===== src/rtl/kv_line_fetch_arbiter.sv =====
// Round-robin arbiter sharing one line-fetch memory port among REQ_NUM cache refill requesters.
// Optional WAIT-state timeout with stale-beat drain is enabled by defining KV_ARB_TIMEOUT_EN.
module kv_line_fetch_arbiter #(
    parameter int DATA_WIDTH     = 32,
    parameter int ADDR_WIDTH     = 32,
    parameter int LINE_SIZE      = 4,
    parameter int REQ_NUM        = 2,
    parameter int TIMEOUT_CYCLES = 255
) (
    input  logic                  i_clk,
    input  logic                  i_rst,
    input  logic [ADDR_WIDTH-1:0] i_req_addr [REQ_NUM],
    input  logic [REQ_NUM-1:0]    i_req_valid,
    output logic [REQ_NUM-1:0]    o_req_ready,
    output logic [DATA_WIDTH-1:0] o_rsp_data [LINE_SIZE],
    output logic [REQ_NUM-1:0]    o_rsp_valid,
    input  logic [REQ_NUM-1:0]    i_rsp_ready,
    output logic                  o_rsp_err,
    output logic [ADDR_WIDTH-1:0] o_mem_addr,
    output logic                  o_mem_valid,
    input  logic                  i_mem_ready,
    input  logic [DATA_WIDTH-1:0] i_mem_data [LINE_SIZE],
    input  logic                  i_mem_valid,
    output logic                  o_mem_ready
);

    localparam int                PTR_W     = (REQ_NUM > 1) ? $clog2(REQ_NUM) : 1;
    localparam logic [PTR_W:0]    REQ_NUM_W = (PTR_W+1)'(REQ_NUM);
    localparam logic [PTR_W-1:0]  LAST_IDX  = PTR_W'(REQ_NUM - 1);

    typedef enum logic [1:0] {
        ST_IDLE = 2'd0,
        ST_REQ  = 2'd1,
        ST_WAIT = 2'd2,
        ST_RESP = 2'd3
    } state_t;

    state_t                state_r;
    state_t                state_nxt_s;
    logic [PTR_W-1:0]      rr_ptr_r;
    logic [PTR_W-1:0]      grant_r;
    logic [PTR_W-1:0]      win_idx_s;
    logic [PTR_W:0]        cand_s;
    logic                  win_s;
    logic                  grant_ok_s;
    logic                  rsp_done_s;
    logic                  stale_s;
    logic                  timeout_s;
    logic [ADDR_WIDTH-1:0] addr_r;
    logic [DATA_WIDTH-1:0] line_r [LINE_SIZE];

    // Round-robin scan of request valids starting at the pointer, wrapping modulo REQ_NUM.
    always_comb begin
        win_s     = 1'b0;
        win_idx_s = '0;
        cand_s    = '0;
        for (int i = 0; i < REQ_NUM; i++) begin
            cand_s = {1'b0, rr_ptr_r} + (PTR_W+1)'(i);
            if (cand_s >= REQ_NUM_W) begin
                cand_s = cand_s - REQ_NUM_W;
            end else begin
                cand_s = cand_s;
            end
            if (!win_s && i_req_valid[cand_s[PTR_W-1:0]]) begin
                win_s     = 1'b1;
                win_idx_s = cand_s[PTR_W-1:0];
            end else begin
                win_s     = win_s;
            end
        end
    end

    assign grant_ok_s = win_s && (state_r == ST_IDLE) && !stale_s;
    assign rsp_done_s = (state_r == ST_RESP) && i_rsp_ready[grant_r];

    // Accept pulse is the only combinational output: it follows the scan in IDLE.
    always_comb begin
        o_req_ready = '0;
        if (grant_ok_s) begin
            o_req_ready[win_idx_s] = 1'b1;
        end else begin
            o_req_ready = '0;
        end
    end

    // Next-state decode for the single-outstanding transaction sequence.
    always_comb begin
        state_nxt_s = state_r;
        case (state_r)
            ST_IDLE: state_nxt_s = grant_ok_s ? ST_REQ : ST_IDLE;
            ST_REQ:  state_nxt_s = i_mem_ready ? ST_WAIT : ST_REQ;
            ST_WAIT: state_nxt_s = (i_mem_valid || timeout_s) ? ST_RESP : ST_WAIT;
            ST_RESP: state_nxt_s = rsp_done_s ? ST_IDLE : ST_RESP;
            default: state_nxt_s = ST_IDLE;
        endcase
    end

    // State, grant, address and line registers.
    always_ff @(posedge i_clk) begin
        if (i_rst) begin
            state_r  <= ST_IDLE;
            rr_ptr_r <= '0;
            grant_r  <= '0;
            addr_r   <= '0;
            for (int k = 0; k < LINE_SIZE; k++) line_r[k] <= '0;
        end else begin
            state_r <= state_nxt_s;
            if (grant_ok_s) begin
                grant_r <= win_idx_s;
                addr_r  <= i_req_addr[win_idx_s];
            end
            if ((state_r == ST_WAIT) && i_mem_valid) begin
                line_r <= i_mem_data;
            end else if (timeout_s) begin
                for (int k = 0; k < LINE_SIZE; k++) line_r[k] <= '0;
            end
            if (rsp_done_s) begin
                rr_ptr_r <= (grant_r == LAST_IDX) ? '0 : grant_r + PTR_W'(1);
            end
        end
    end

`ifdef KV_ARB_TIMEOUT_EN
    localparam int TO_W = ($clog2(TIMEOUT_CYCLES + 1) > 0) ? $clog2(TIMEOUT_CYCLES + 1) : 1;

    logic [TO_W-1:0] to_cnt_r;
    logic            stale_r;
    logic            err_r;

    // Timeout fires on the WAIT cycle in which the count would reach the limit without data.
    assign timeout_s = (state_r == ST_WAIT) && !i_mem_valid && (to_cnt_r == TO_W'(TIMEOUT_CYCLES - 1));
    assign stale_s   = stale_r;
    assign o_rsp_err = err_r;

    // Timeout counter, error flag and stale-beat drain tracking.
    always_ff @(posedge i_clk) begin
        if (i_rst) begin
            to_cnt_r <= '0;
            stale_r  <= 1'b0;
            err_r    <= 1'b0;
        end else begin
            if ((state_r == ST_REQ) && i_mem_ready) begin
                to_cnt_r <= '0;
            end else if ((state_r == ST_WAIT) && !i_mem_valid && !timeout_s) begin
                to_cnt_r <= to_cnt_r + TO_W'(1);
            end
            if (timeout_s) begin
                stale_r <= 1'b1;
                err_r   <= 1'b1;
            end else begin
                if (stale_r && i_mem_valid) stale_r <= 1'b0;
                if (rsp_done_s) err_r <= 1'b0;
            end
        end
    end
`else
    assign timeout_s = 1'b0;
    assign stale_s   = 1'b0;
    assign o_rsp_err = 1'b0;
`endif

    // Remaining outputs are decoded from state or driven straight from registers.
    always_comb begin
        o_rsp_valid = '0;
        if (state_r == ST_RESP) begin
            o_rsp_valid[grant_r] = 1'b1;
        end else begin
            o_rsp_valid = '0;
        end
    end

    assign o_rsp_data  = line_r;
    assign o_mem_addr  = addr_r;
    assign o_mem_valid = (state_r == ST_REQ);
    assign o_mem_ready = (state_r == ST_WAIT) || stale_s;

endmodule


===== config.mk =====
export PLATFORM = asap7
export DESIGN_NAME = kv_line_fetch_arbiter
export DESIGN_NICKNAME = d
export VERILOG_FILES = /design/src/rtl/kv_line_fetch_arbiter.sv
export SDC_FILE = /design/constraint.sdc
export NUM_CORES = 1
export LEC_CHECK = 0
export BUFFER_PORTS_ARGS = -buffer_cell BUFx4_ASAP7_75t_R
export CAP_MARGIN = 0
export CELL_PAD_IN_SITES_DETAIL_PLACEMENT = 0
export CELL_PAD_IN_SITES_GLOBAL_PLACEMENT = 2
export CORE_MARGIN = 1
export CORE_UTILIZATION = 31
export CORNER = BC
export CTS_BUF_LIST = BUFx4_ASAP7_75t_R BUFx8_ASAP7_75t_R BUFx16f_ASAP7_75t_R
export CTS_CLUSTER_SIZE = 25
export DETAILED_ROUTE_END_ITERATION = 6
export PLACE_DENSITY = 0.85
export SETUP_SLACK_MARGIN = 2.0
export SKIP_CTS_REPAIR_TIMING = 1
export SYNTH_ARGS = -nofsm -noshare
export SYNTH_HDL_FRONTEND = slang
export SYNTH_SLANG_ARGS = --single-unit

===== constraint.sdc =====
# times in ps, capacitances in fF
create_clock -name i_clk -period 353 [get_ports i_clk]
set_input_delay 70.6 -clock i_clk [delete_from_list [all_inputs] [get_ports i_clk]]
set_output_delay 70.6 -clock i_clk [all_outputs]
set_load 2 [all_outputs]

==> results of run 1 <==
kinds of logic (layout without fill, tap and decap cells):
group                  after synthesis  count (layout)
AO/OA/AOI/OAI                      172             172
buffers and inverters              228             579
flip-flops                         164             164
other                                1               1
AND/OR/NAND/NOR                    207             207
power breakdown:
group / leakage (nW) / internal [mW] / total, mW / switching (mW)
clock network: 6.37 / 0.506 / 0.815 / 0.309
logic: 62.0 / 0.294 / 0.488 / 0.194
registers: 26.9 / 0.808 / 0.856 / 0.0483
placed cells by master, fill, tap and decap left out:
master / Yosys / layout
NAND2x1: 130 / 130
INVx5: 0 / 2
INVx1: 168 / 167
AOI21x1: 3 / 3
NOR2x1: 34 / 34
AOI211x1: 1 / 1
OA21x2: 1 / 1
AND3x1: 3 / 3
BUFx3: 12 / 7
DFFHQNx1: 164 / 164
OR3x4: 0 / 1
AO221x1: 31 / 31
AO21x1: 5 / 5
AND2x4: 1 / 1
TIELOx1: 1 / 1
OR2x2: 1 / 1
OA211x2: 131 / 131
INVx2: 1 / 3
AND2x2: 35 / 35
INVx3: 0 / 5
BUFx4: 0 / 370
BUFx16f: 0 / 17
BUFx6f: 8 / 8
OR3x1: 3 / 2
synth_stat cells, types with 3 or more instances:
master / n / area share, %
AND3x1: 3 / 0.26
NOR2x1: 34 / 2.9
NAND2x1: 130 / 11
INVx1: 168 / 7.2
BUFx3: 12 / 1.0
AND2x2: 35 / 3.0
AO21x1: 5 / 0.43
BUFx2: 23 / 1.6
BUFx4f: 5 / 0.57
AO221x1: 31 / 4.4
BUFx6f: 8 / 1.1
BUFx12f: 11 / 2.8
AOI21x1: 3 / 0.34
DFFHQNx1: 164 / 47
OA211x2: 131 / 15
OR3x1: 3 / 0.26
metrics by stage:
step,setup WS (ps),cell area [um^2],util [%],cells
2_1_floorplan,155,102,-,772
3_3_place_gp,98.2,137,42.7,1225
3_5_place_dp,97.9,137,42.7,1225
4_1_cts,25.8,144,44.8,1255
5_1_grt,17.0,144,44.8,1255
6_report,29.8,144,44.8,1255
state kept, by name, indices dropped and copies added (netlist names):
signal      flops
rr_ptr_r        1
o_rsp_data    128
grant_r         1
o_mem_addr     32
state_r         2
worst max-delay path, stage by stage (launching register included):
cell      delay (ps)
DFFHQNx1          56
AND2x4            26
OA211x2           52
BUFx4             35
metal layers:
layer  vias to the layer above  global-route usage [%]  wire [um]
M5                           0                    4.05        212
M4                         205                    6.59        434
M1                        3147                       -          -
M6                           0                       0          0
M7                           -                       0          0
M2                        3803                    16.8       1010
M3                         597                    12.9       1030
worst paths after layout:
kind | end | cells past startpoint | slack (ps)
max | o_req_ready[0] | 3 | 30
min | state_r[0]$_SDFF_PP0_ | 2 | 5
max reg2reg | o_rsp_data[20]$_SDFFE_PP0P_ | 5 | 108
min reg2reg | o_rsp_data[97]$_SDFFE_PP0P_ | 2 | 57
area by class of cell:
| cell class | count | area, um^2 |
|---|---|---|
| tie cells | 1 | 0.0437 |
| flip-flops and latches | 164 | 47.8 |
| well taps | 132 | 3.85 |
| clock inverters | 8 | 0.627 |
| repair buffers | 380 | 39.0 |
| multi-input cells | 379 | 39.1 |
| clock buffers | 22 | 5.96 |
| fillers | 1626 | 178 |
| inverters | 169 | 7.42 |
==> flow_summary.json, run 1 <==
{
  "async_reset_ff_share_pct": 0,
  "grt_pass1_wl_mm": 4.10,
  "dr.pass1.iters": 4,
  "synth_simple_gate_area_share_pct": 17.9,
  "ant_nets": 0,
  "clockRootBuffer": "BUFx4",
  "layout-drive-gt1-share_pct": 51.8,
  "overflow": 0,
  "post-route-min-period_ps": 323,
  "worstHoldStart": "i_rst",
  "start_util_pct": 31.6,
  "power_leakage_nw": 95.2,
  "rsz0062_at_grt": "false",
  "drt-total-wl_mm": 2.68,
  "drc": 0,
  "hold_violations": 0,
  "synthFlopType": "DFFHQNx1",
  "place_congestion": 0.576,
  "critPathArrivalTime_ps": 253,
  "status": "finished, final reports clean",
  "synth_cell_types": 22,
  "core_um2": 321,
  "routedWlPerCell_um": 2.14,
  "syn_area_um2": 102,
  "drt_iter0_markers": 242,
  "final_net_count": 1312,
  "fp.dieW_um": 20.1,
  "synth_warnings": 1,
  "min_path_type": "primary input to flip-flop",
  "place_hpwl_mm": 2.05,
  "cts.sinks": 164,
  "cp.required_ps": 282,
  "diodes": 0,
  "clkSlewWorstSetupHoldPaths_ps": 12,
  "grt_max_degree": 51,
  "total_power_mw": 2.16,
  "dieArea_um2": 404,
  "synth_seq_cells": 164,
  "synth_xor_area_share_pct": 0,
  "postSynthAreaPerCell_um2": 0.132,
  "fp-row-count": 66,
  "cap_violations": 0,
  "viasPerCell": 6.18,
  "synth_comb_area_leader": "compound AO/OA/AOI/OAI gates",
  "r2r_start": "state_r[0]$_SDFF_PP0_",
  "max-slew-margin-rel_pct": 50.7,
  "cp-end-kind": "output port",
  "period_share_pct": 91.6,
  "finalSetupTns_ps": 0,
  "worstSetupStartpoint": "state_r[1]$_SDFF_PP0_",
  "synthesis.instances": 772,
  "max_slew.worst_pin.slew_ps": 158,
  "finalMaxSlewViolations": 0,
  "area_growth_syn_to_layout_pct": 41.5,
  "final-setup-viol-count": 0,
  "vias": 7752,
  "max-clock-path-buffers": 2,
  "crit_path_start_kind": "flip-flop",
  "hold_ws_ps": 5.25,
  "insertion_delay_ps": 79,
  "max_freq_mhz": 3090,
  "grt_util_all_layers_pct": 8.04,
  "ys_seq_area_share_pct": 47.0,
  "synthesis.nets": 972,
  "dieHeight_um": 20.1,
  "critPathMaxFanout": 32,
  "grt_pass1_vias": 7423,
  "synthAdderAreaFrac_pct": 0,
  "cts_tree": "done",
  "h-tree-depth": 4,
  "clock_skew_ps": 6.03,
  "path_class": "flip-flop to output port",
  "port-buffer-count": 365,
  "irDropWorstVdd_mv": 5.25,
  "cts_buffers": 17,
  "ios": 367,
  "synth_compound_area_share_pct": 20.5,
  "power.density_nw_per_um2": 15000
}
(Power assumes the default switching activity.)
==> inputs of run 2 (changes only) <==
--- a/config.mk
+++ b/config.mk
@@ -10,12 +10,12 @@
 export CELL_PAD_IN_SITES_DETAIL_PLACEMENT = 0
 export CELL_PAD_IN_SITES_GLOBAL_PLACEMENT = 2
 export CORE_MARGIN = 1
-export CORE_UTILIZATION = 31
+export CORE_UTILIZATION = 29
 export CORNER = BC
 export CTS_BUF_LIST = BUFx4_ASAP7_75t_R BUFx8_ASAP7_75t_R BUFx16f_ASAP7_75t_R
 export CTS_CLUSTER_SIZE = 25
 export DETAILED_ROUTE_END_ITERATION = 6
-export PLACE_DENSITY = 0.85
+export PLACE_DENSITY = 0.81
 export SETUP_SLACK_MARGIN = 2.0
 export SKIP_CTS_REPAIR_TIMING = 1
 export SYNTH_ARGS = -nofsm -noshare
==> constraint.sdc (replaced) <==
# times in ps, capacitances in fF
create_clock -name i_clk -period 334 [get_ports i_clk]
set_input_delay 66.8 -clock i_clk [delete_from_list [all_inputs] [get_ports i_clk]]
set_output_delay 66.8 -clock i_clk [all_outputs]
set_load 2 [all_outputs]
==> flow_summary.json, run 2 (synthesis gave the netlist of run 1 again) <==
{
  "final_net_count": 1310,
  "grt_pass1_wl_mm": 4.12,
  "cp.required_ps": 267,
  "irDropWorstVdd_mv": 5.23,
  "ant_nets": 0,
  "crit_path_start_kind": "flip-flop",
  "routedWlPerCell_um": 2.17,
  "drt_iter0_markers": 225,
  "start_util_pct": 29.2,
  "diodes": 0,
  "overflow": 0,
  "finalSetupTns_ps": 0,
  "max_slew.worst_pin.slew_ps": 154,
  "status": "finished, final reports clean",
  "grt_util_all_layers_pct": 7.67,
  "layout-drive-gt1-share_pct": 51.8,
  "h-tree-depth": 4,
  "dieArea_um2": 429,
  "cap_violations": 0,
  "clkSlewWorstSetupHoldPaths_ps": 15,
  "clockRootBuffer": "BUFx4",
  "total_power_mw": 2.41,
  "drc": 0,
  "fp-row-count": 69,
  "insertion_delay_ps": 80,
  "min_path_type": "primary input to flip-flop",
  "hold_violations": 0,
  "drt-total-wl_mm": 2.73,
  "viasPerCell": 6.25,
  "power.density_nw_per_um2": 16600,
  "place_hpwl_mm": 2.06,
  "max_freq_mhz": 3260,
  "clock_skew_ps": 5.93,
  "max-slew-margin-rel_pct": 51.8,
  "vias": 7887,
  "final-setup-viol-count": 0,
  "fp.dieW_um": 20.7,
  "critPathArrivalTime_ps": 240,
  "core_um2": 348,
  "finalMaxSlewViolations": 0,
  "cp-end-kind": "output port",
  "rsz0062_at_grt": "false",
  "period_share_pct": 91.9,
  "place_congestion": 0.564,
  "largest_reg_flops": 128,
  "final_common_cell": "BUFx4",
  "final_cell_mix": "BUFx4 (368), INVx1 (167), DFFHQNx1 (164), OA211x2 (131), NAND2x1 (130)",
  "grt_max_degree": 50,
  "ios": 367,
  "area_growth_syn_to_layout_pct": 43.0,
  "grt_pass1_vias": 7456,
  "cts_tree": "done",
  "post-route-min-period_ps": 307,
  "max-clock-path-buffers": 2,
  "dr.pass1.iters": 4,
  "cts.sinks": 164,
  "port-buffer-count": 365,
  "dieHeight_um": 20.7,
  "path_class": "flip-flop to output port",
  "cts_buffers": 17,
  "critPathMaxFanout": 12,
  "power_leakage_nw": 96.0
}
run 2: cell count changes in the layout (fill, tap and decap cells not counted), moves of 2 or more:
cell          change
BUFx16f           +4
BUFx3             -2
BUFx4             -2
CKINVDCx5p33      +2
INVx3             -4
INVx6             +2
run 2: routing by layer:
metal | GRT usage [%] | wire [um] | vias up
M5 | 3.97 | 216 | 2
M7 | 0 | 0 | -
M2 | 16.3 | 1010 | 3940
M3 | 11.9 | 1020 | 614
M6 | 0 | 0 | 0
M4 | 6.32 | 478 | 186
M1 | - | - | 3145
run 2: final cells by class:
cell class | count | area (um^2)
clock inverter | 8 | 1.21
clock buffer | 24 | 7.04
multi-input combinational | 379 | 39.1
sequential | 164 | 47.8
inverter | 169 | 7.42
timing repair buffer | 378 | 38.8
tie | 1 | 0.0437
tap | 138 | 4.02
fill | 1676 | 203
run 2: per-stage QoR:
stage / setup WS (ps) / instance area [um^2] / cells / hold WS (ps) / utilization (%)
2_1_floorplan: 144 / 102 / 772 / 55.2 / -
3_3_place_gp: 87.3 / 137 / 1228 / 56.3 / 39.4
3_5_place_dp: 83.8 / 137 / 1228 / 56.1 / 39.4
4_1_cts: 22.3 / 145 / 1260 / -3.90 / 41.8
5_1_grt: 14.8 / 145 / 1261 / 6.35 / 41.8
6_report: 27.0 / 145 / 1261 / 10.9 / 41.8
run 2: path summary, 6_finish.rpt:
kind | start | endpoint | slack [ps] | cells after the start
max reg2reg | state_r[0]$_SDFF_PP0_ | o_rsp_data[74]$_SDFFE_PP0P_ | 81 | 5
min | i_mem_data[50] | o_rsp_data[50]$_SDFFE_PP0P_ | 11 | 2
min reg2reg | o_rsp_data[106]$_SDFFE_PP0P_ | o_rsp_data[106]$_SDFFE_PP0P_ | 57 | 2
max | state_r[0]$_SDFF_PP0_ | o_req_ready[1] | 27 | 3
run 2: where the power goes:
group | internal (mW) | leakage (nW) | total, mW | switching, mW
Sequential | 0.853 | 26.9 | 0.905 | 0.0515
Clock | 0.633 | 7.71 | 0.993 | 0.360
Combinational | 0.310 | 61.5 | 0.515 | 0.206
run 2: worst max-delay path, stage by stage (launching register included):
cell,delay (ps)
DFFHQNx1,60
AND2x4,23
AND3x1,43
BUFx4,32
==> inputs of run 3 (changes only) <==
--- a/config.mk
+++ b/config.mk
@@ -9,13 +9,14 @@
 export CAP_MARGIN = 0
 export CELL_PAD_IN_SITES_DETAIL_PLACEMENT = 0
 export CELL_PAD_IN_SITES_GLOBAL_PLACEMENT = 2
+export CORE_ASPECT_RATIO = 0.5
 export CORE_MARGIN = 1
-export CORE_UTILIZATION = 29
+export CORE_UTILIZATION = 30
 export CORNER = BC
-export CTS_BUF_LIST = BUFx4_ASAP7_75t_R BUFx8_ASAP7_75t_R BUFx16f_ASAP7_75t_R
+export CTS_BUF_LIST = BUFx8_ASAP7_75t_R
 export CTS_CLUSTER_SIZE = 25
 export DETAILED_ROUTE_END_ITERATION = 6
-export PLACE_DENSITY = 0.81
+export PLACE_DENSITY = 0.83
 export SETUP_SLACK_MARGIN = 2.0
 export SKIP_CTS_REPAIR_TIMING = 1
 export SYNTH_ARGS = -nofsm -noshare
==> flow_summary.json, run 3 (synthesis gave the netlist of run 1 again) <==
{
  "place_inst": 1211,
  "multi_input_area_um2": 39.1,
  "ios": 367,
  "critPathArrivalTime_ps": 206,
  "cts_buffers": 17,
  "worstPathCellList": "AND2x4 -> OA211x2 -> BUFx4",
  "vias": 7893,
  "cap_violations": 0,
  "place_hpwl_mm": 2.20,
  "dr.pass1.iters": 4,
  "min_path_type": "primary input to flip-flop",
  "crit_path_max_incr_delay_ps": 58,
  "clockRootBuffer": "BUFx8",
  "layout-drive-gt1-share_pct": 51.9,
  "drc": 0,
  "max-clock-path-buffers": 2,
  "finalSetupTns_ps": 0,
  "max-slew-margin-rel_pct": 53.1,
  "dieHeight_um": 15.0,
  "hold_violations": 0,
  "grt_pass1_vias": 7952,
  "power_leakage_nw": 92.3,
  "path_delay_family": "flip-flops",
  "overflow": 0,
  "routedWlPerCell_um": 2.28,
  "finalMaxSlewViolations": 0,
  "largest_reg_flops": 128,
  "post-route-min-period_ps": 273,
  "final_net_count": 1312,
  "fp.dieW_um": 28.0,
  "status": "finished, final reports clean",
  "stdcell_area_um2": 142,
  "diodes": 0,
  "cts_tree": "done",
  "max_slew.worst_pin.slew_ps": 150,
  "dieArea_um2": 421,
  "power.density_nw_per_um2": 14100,
  "crit_slowest_cell": "DFFHQNx1",
  "h-tree-depth": 4,
  "final_cell_mix": "BUFx4 (365), INVx1 (167), DFFHQNx1 (164), OA211x2 (131), NAND2x1 (130)",
  "path_class": "flip-flop to output port",
  "drt_iter0_markers": 193,
  "clkSlewWorstSetupHoldPaths_ps": 15,
  "final_common_cell": "BUFx4",
  "place_congestion": 0.551,
  "grt_max_degree": 92,
  "fp-row-count": 47,
  "postLayoutCoreUtil_pct": 42.9,
  "post_dp_cell_area_um2": 137,
  "seqCellArea_um2": 47.8,
  "nFillCells": 1661,
  "viasPerCell": 6.35,
  "insertion_delay_ps": 49,
  "ant_nets": 0,
  "rsz0062_at_grt": "false",
  "drt-total-wl_mm": 2.84,
  "start_util_pct": 30.8,
  "critPathMaxFanout": 16,
  "cp-end-kind": "output port",
  "grt_pass1_wl_mm": 4.27,
  "cp.required_ps": 267,
  "critPathBufInv": 1,
  "fin_cells": 1243,
  "clock_skew_ps": 3.00,
  "crit_path_start_kind": "flip-flop",
  "port-buffer-count": 365,
  "grt_util_all_layers_pct": 8.12,
  "final-setup-viol-count": 0,
  "irDropWorstVdd_mv": 3.41,
  "max_freq_mhz": 3660,
  "cts.sinks": 164,
  "area_growth_syn_to_layout_pct": 39.2,
  "period_share_pct": 81.8,
  "core_um2": 330
}
-- run 3: worst register-to-register path, stage by stage, from the launching register on --
cell      delay, ps
DFFHQNx1         60
INVx2            10
OR3x4            62
BUFx6f           53
NAND2x1          20
OA211x2          21
-- run 3: cell type report --
| type | instances | share of cell area (%) |
|---|---|---|
| timing repair buffer | 380 | 27.5 |
| clock buffer | 18 | 2.22 |
| clock inverter | 14 | 1.18 |
| tap | 118 | 2.43 |
| inverter | 169 | 5.24 |
| multi-input combinational | 379 | 27.6 |
| tie | 1 | 0.0309 |
| sequential | 164 | 33.8 |
-- run 3: worst paths after layout --
check / startpoint / endpoint / slack [ps] / depth (start not counted)
min: i_rst / state_r[0]$_SDFF_PP0_ / 28 / 2
max reg2reg: state_r[0]$_SDFF_PP0_ / o_rsp_data[61]$_SDFFE_PP0P_ / 100 / 5
min reg2reg: o_rsp_data[3]$_SDFFE_PP0P_ / o_rsp_data[3]$_SDFFE_PP0P_ / 57 / 2
max: state_r[1]$_SDFF_PP0_ / o_req_ready[0] / 61 / 3
-- run 3: metal layers --
layer  global-route usage, %  vias up  wire (um)
M5                      8.44       10        507
M6                         0       10          0
M2                      13.6     3867        871
M1                         -     3149          -
M7                         0        -          0
M4                      3.49      357        208
M3                      15.1      500       1250
-- run 3: power breakdown --
part           total [mW]  internal, mW  switching (mW)  leakage [nW]
clock network       0.579         0.270           0.308          3.68
logic               0.518         0.310           0.208          61.8
registers           0.902         0.851          0.0511          26.9
total                2.00          1.43           0.568          92.3
-- run 3: stage by stage --
step	hold WS, ps	total power, mW	setup WS, ps
2_1_floorplan	55.2	1.25	144
3_3_place_gp	56.4	1.45	83.2
3_5_place_dp	56.2	1.45	83.8
4_1_cts	25.0	2.02	56.4
5_1_grt	24.8	2.06	52.0
6_report	28.3	2.00	60.7
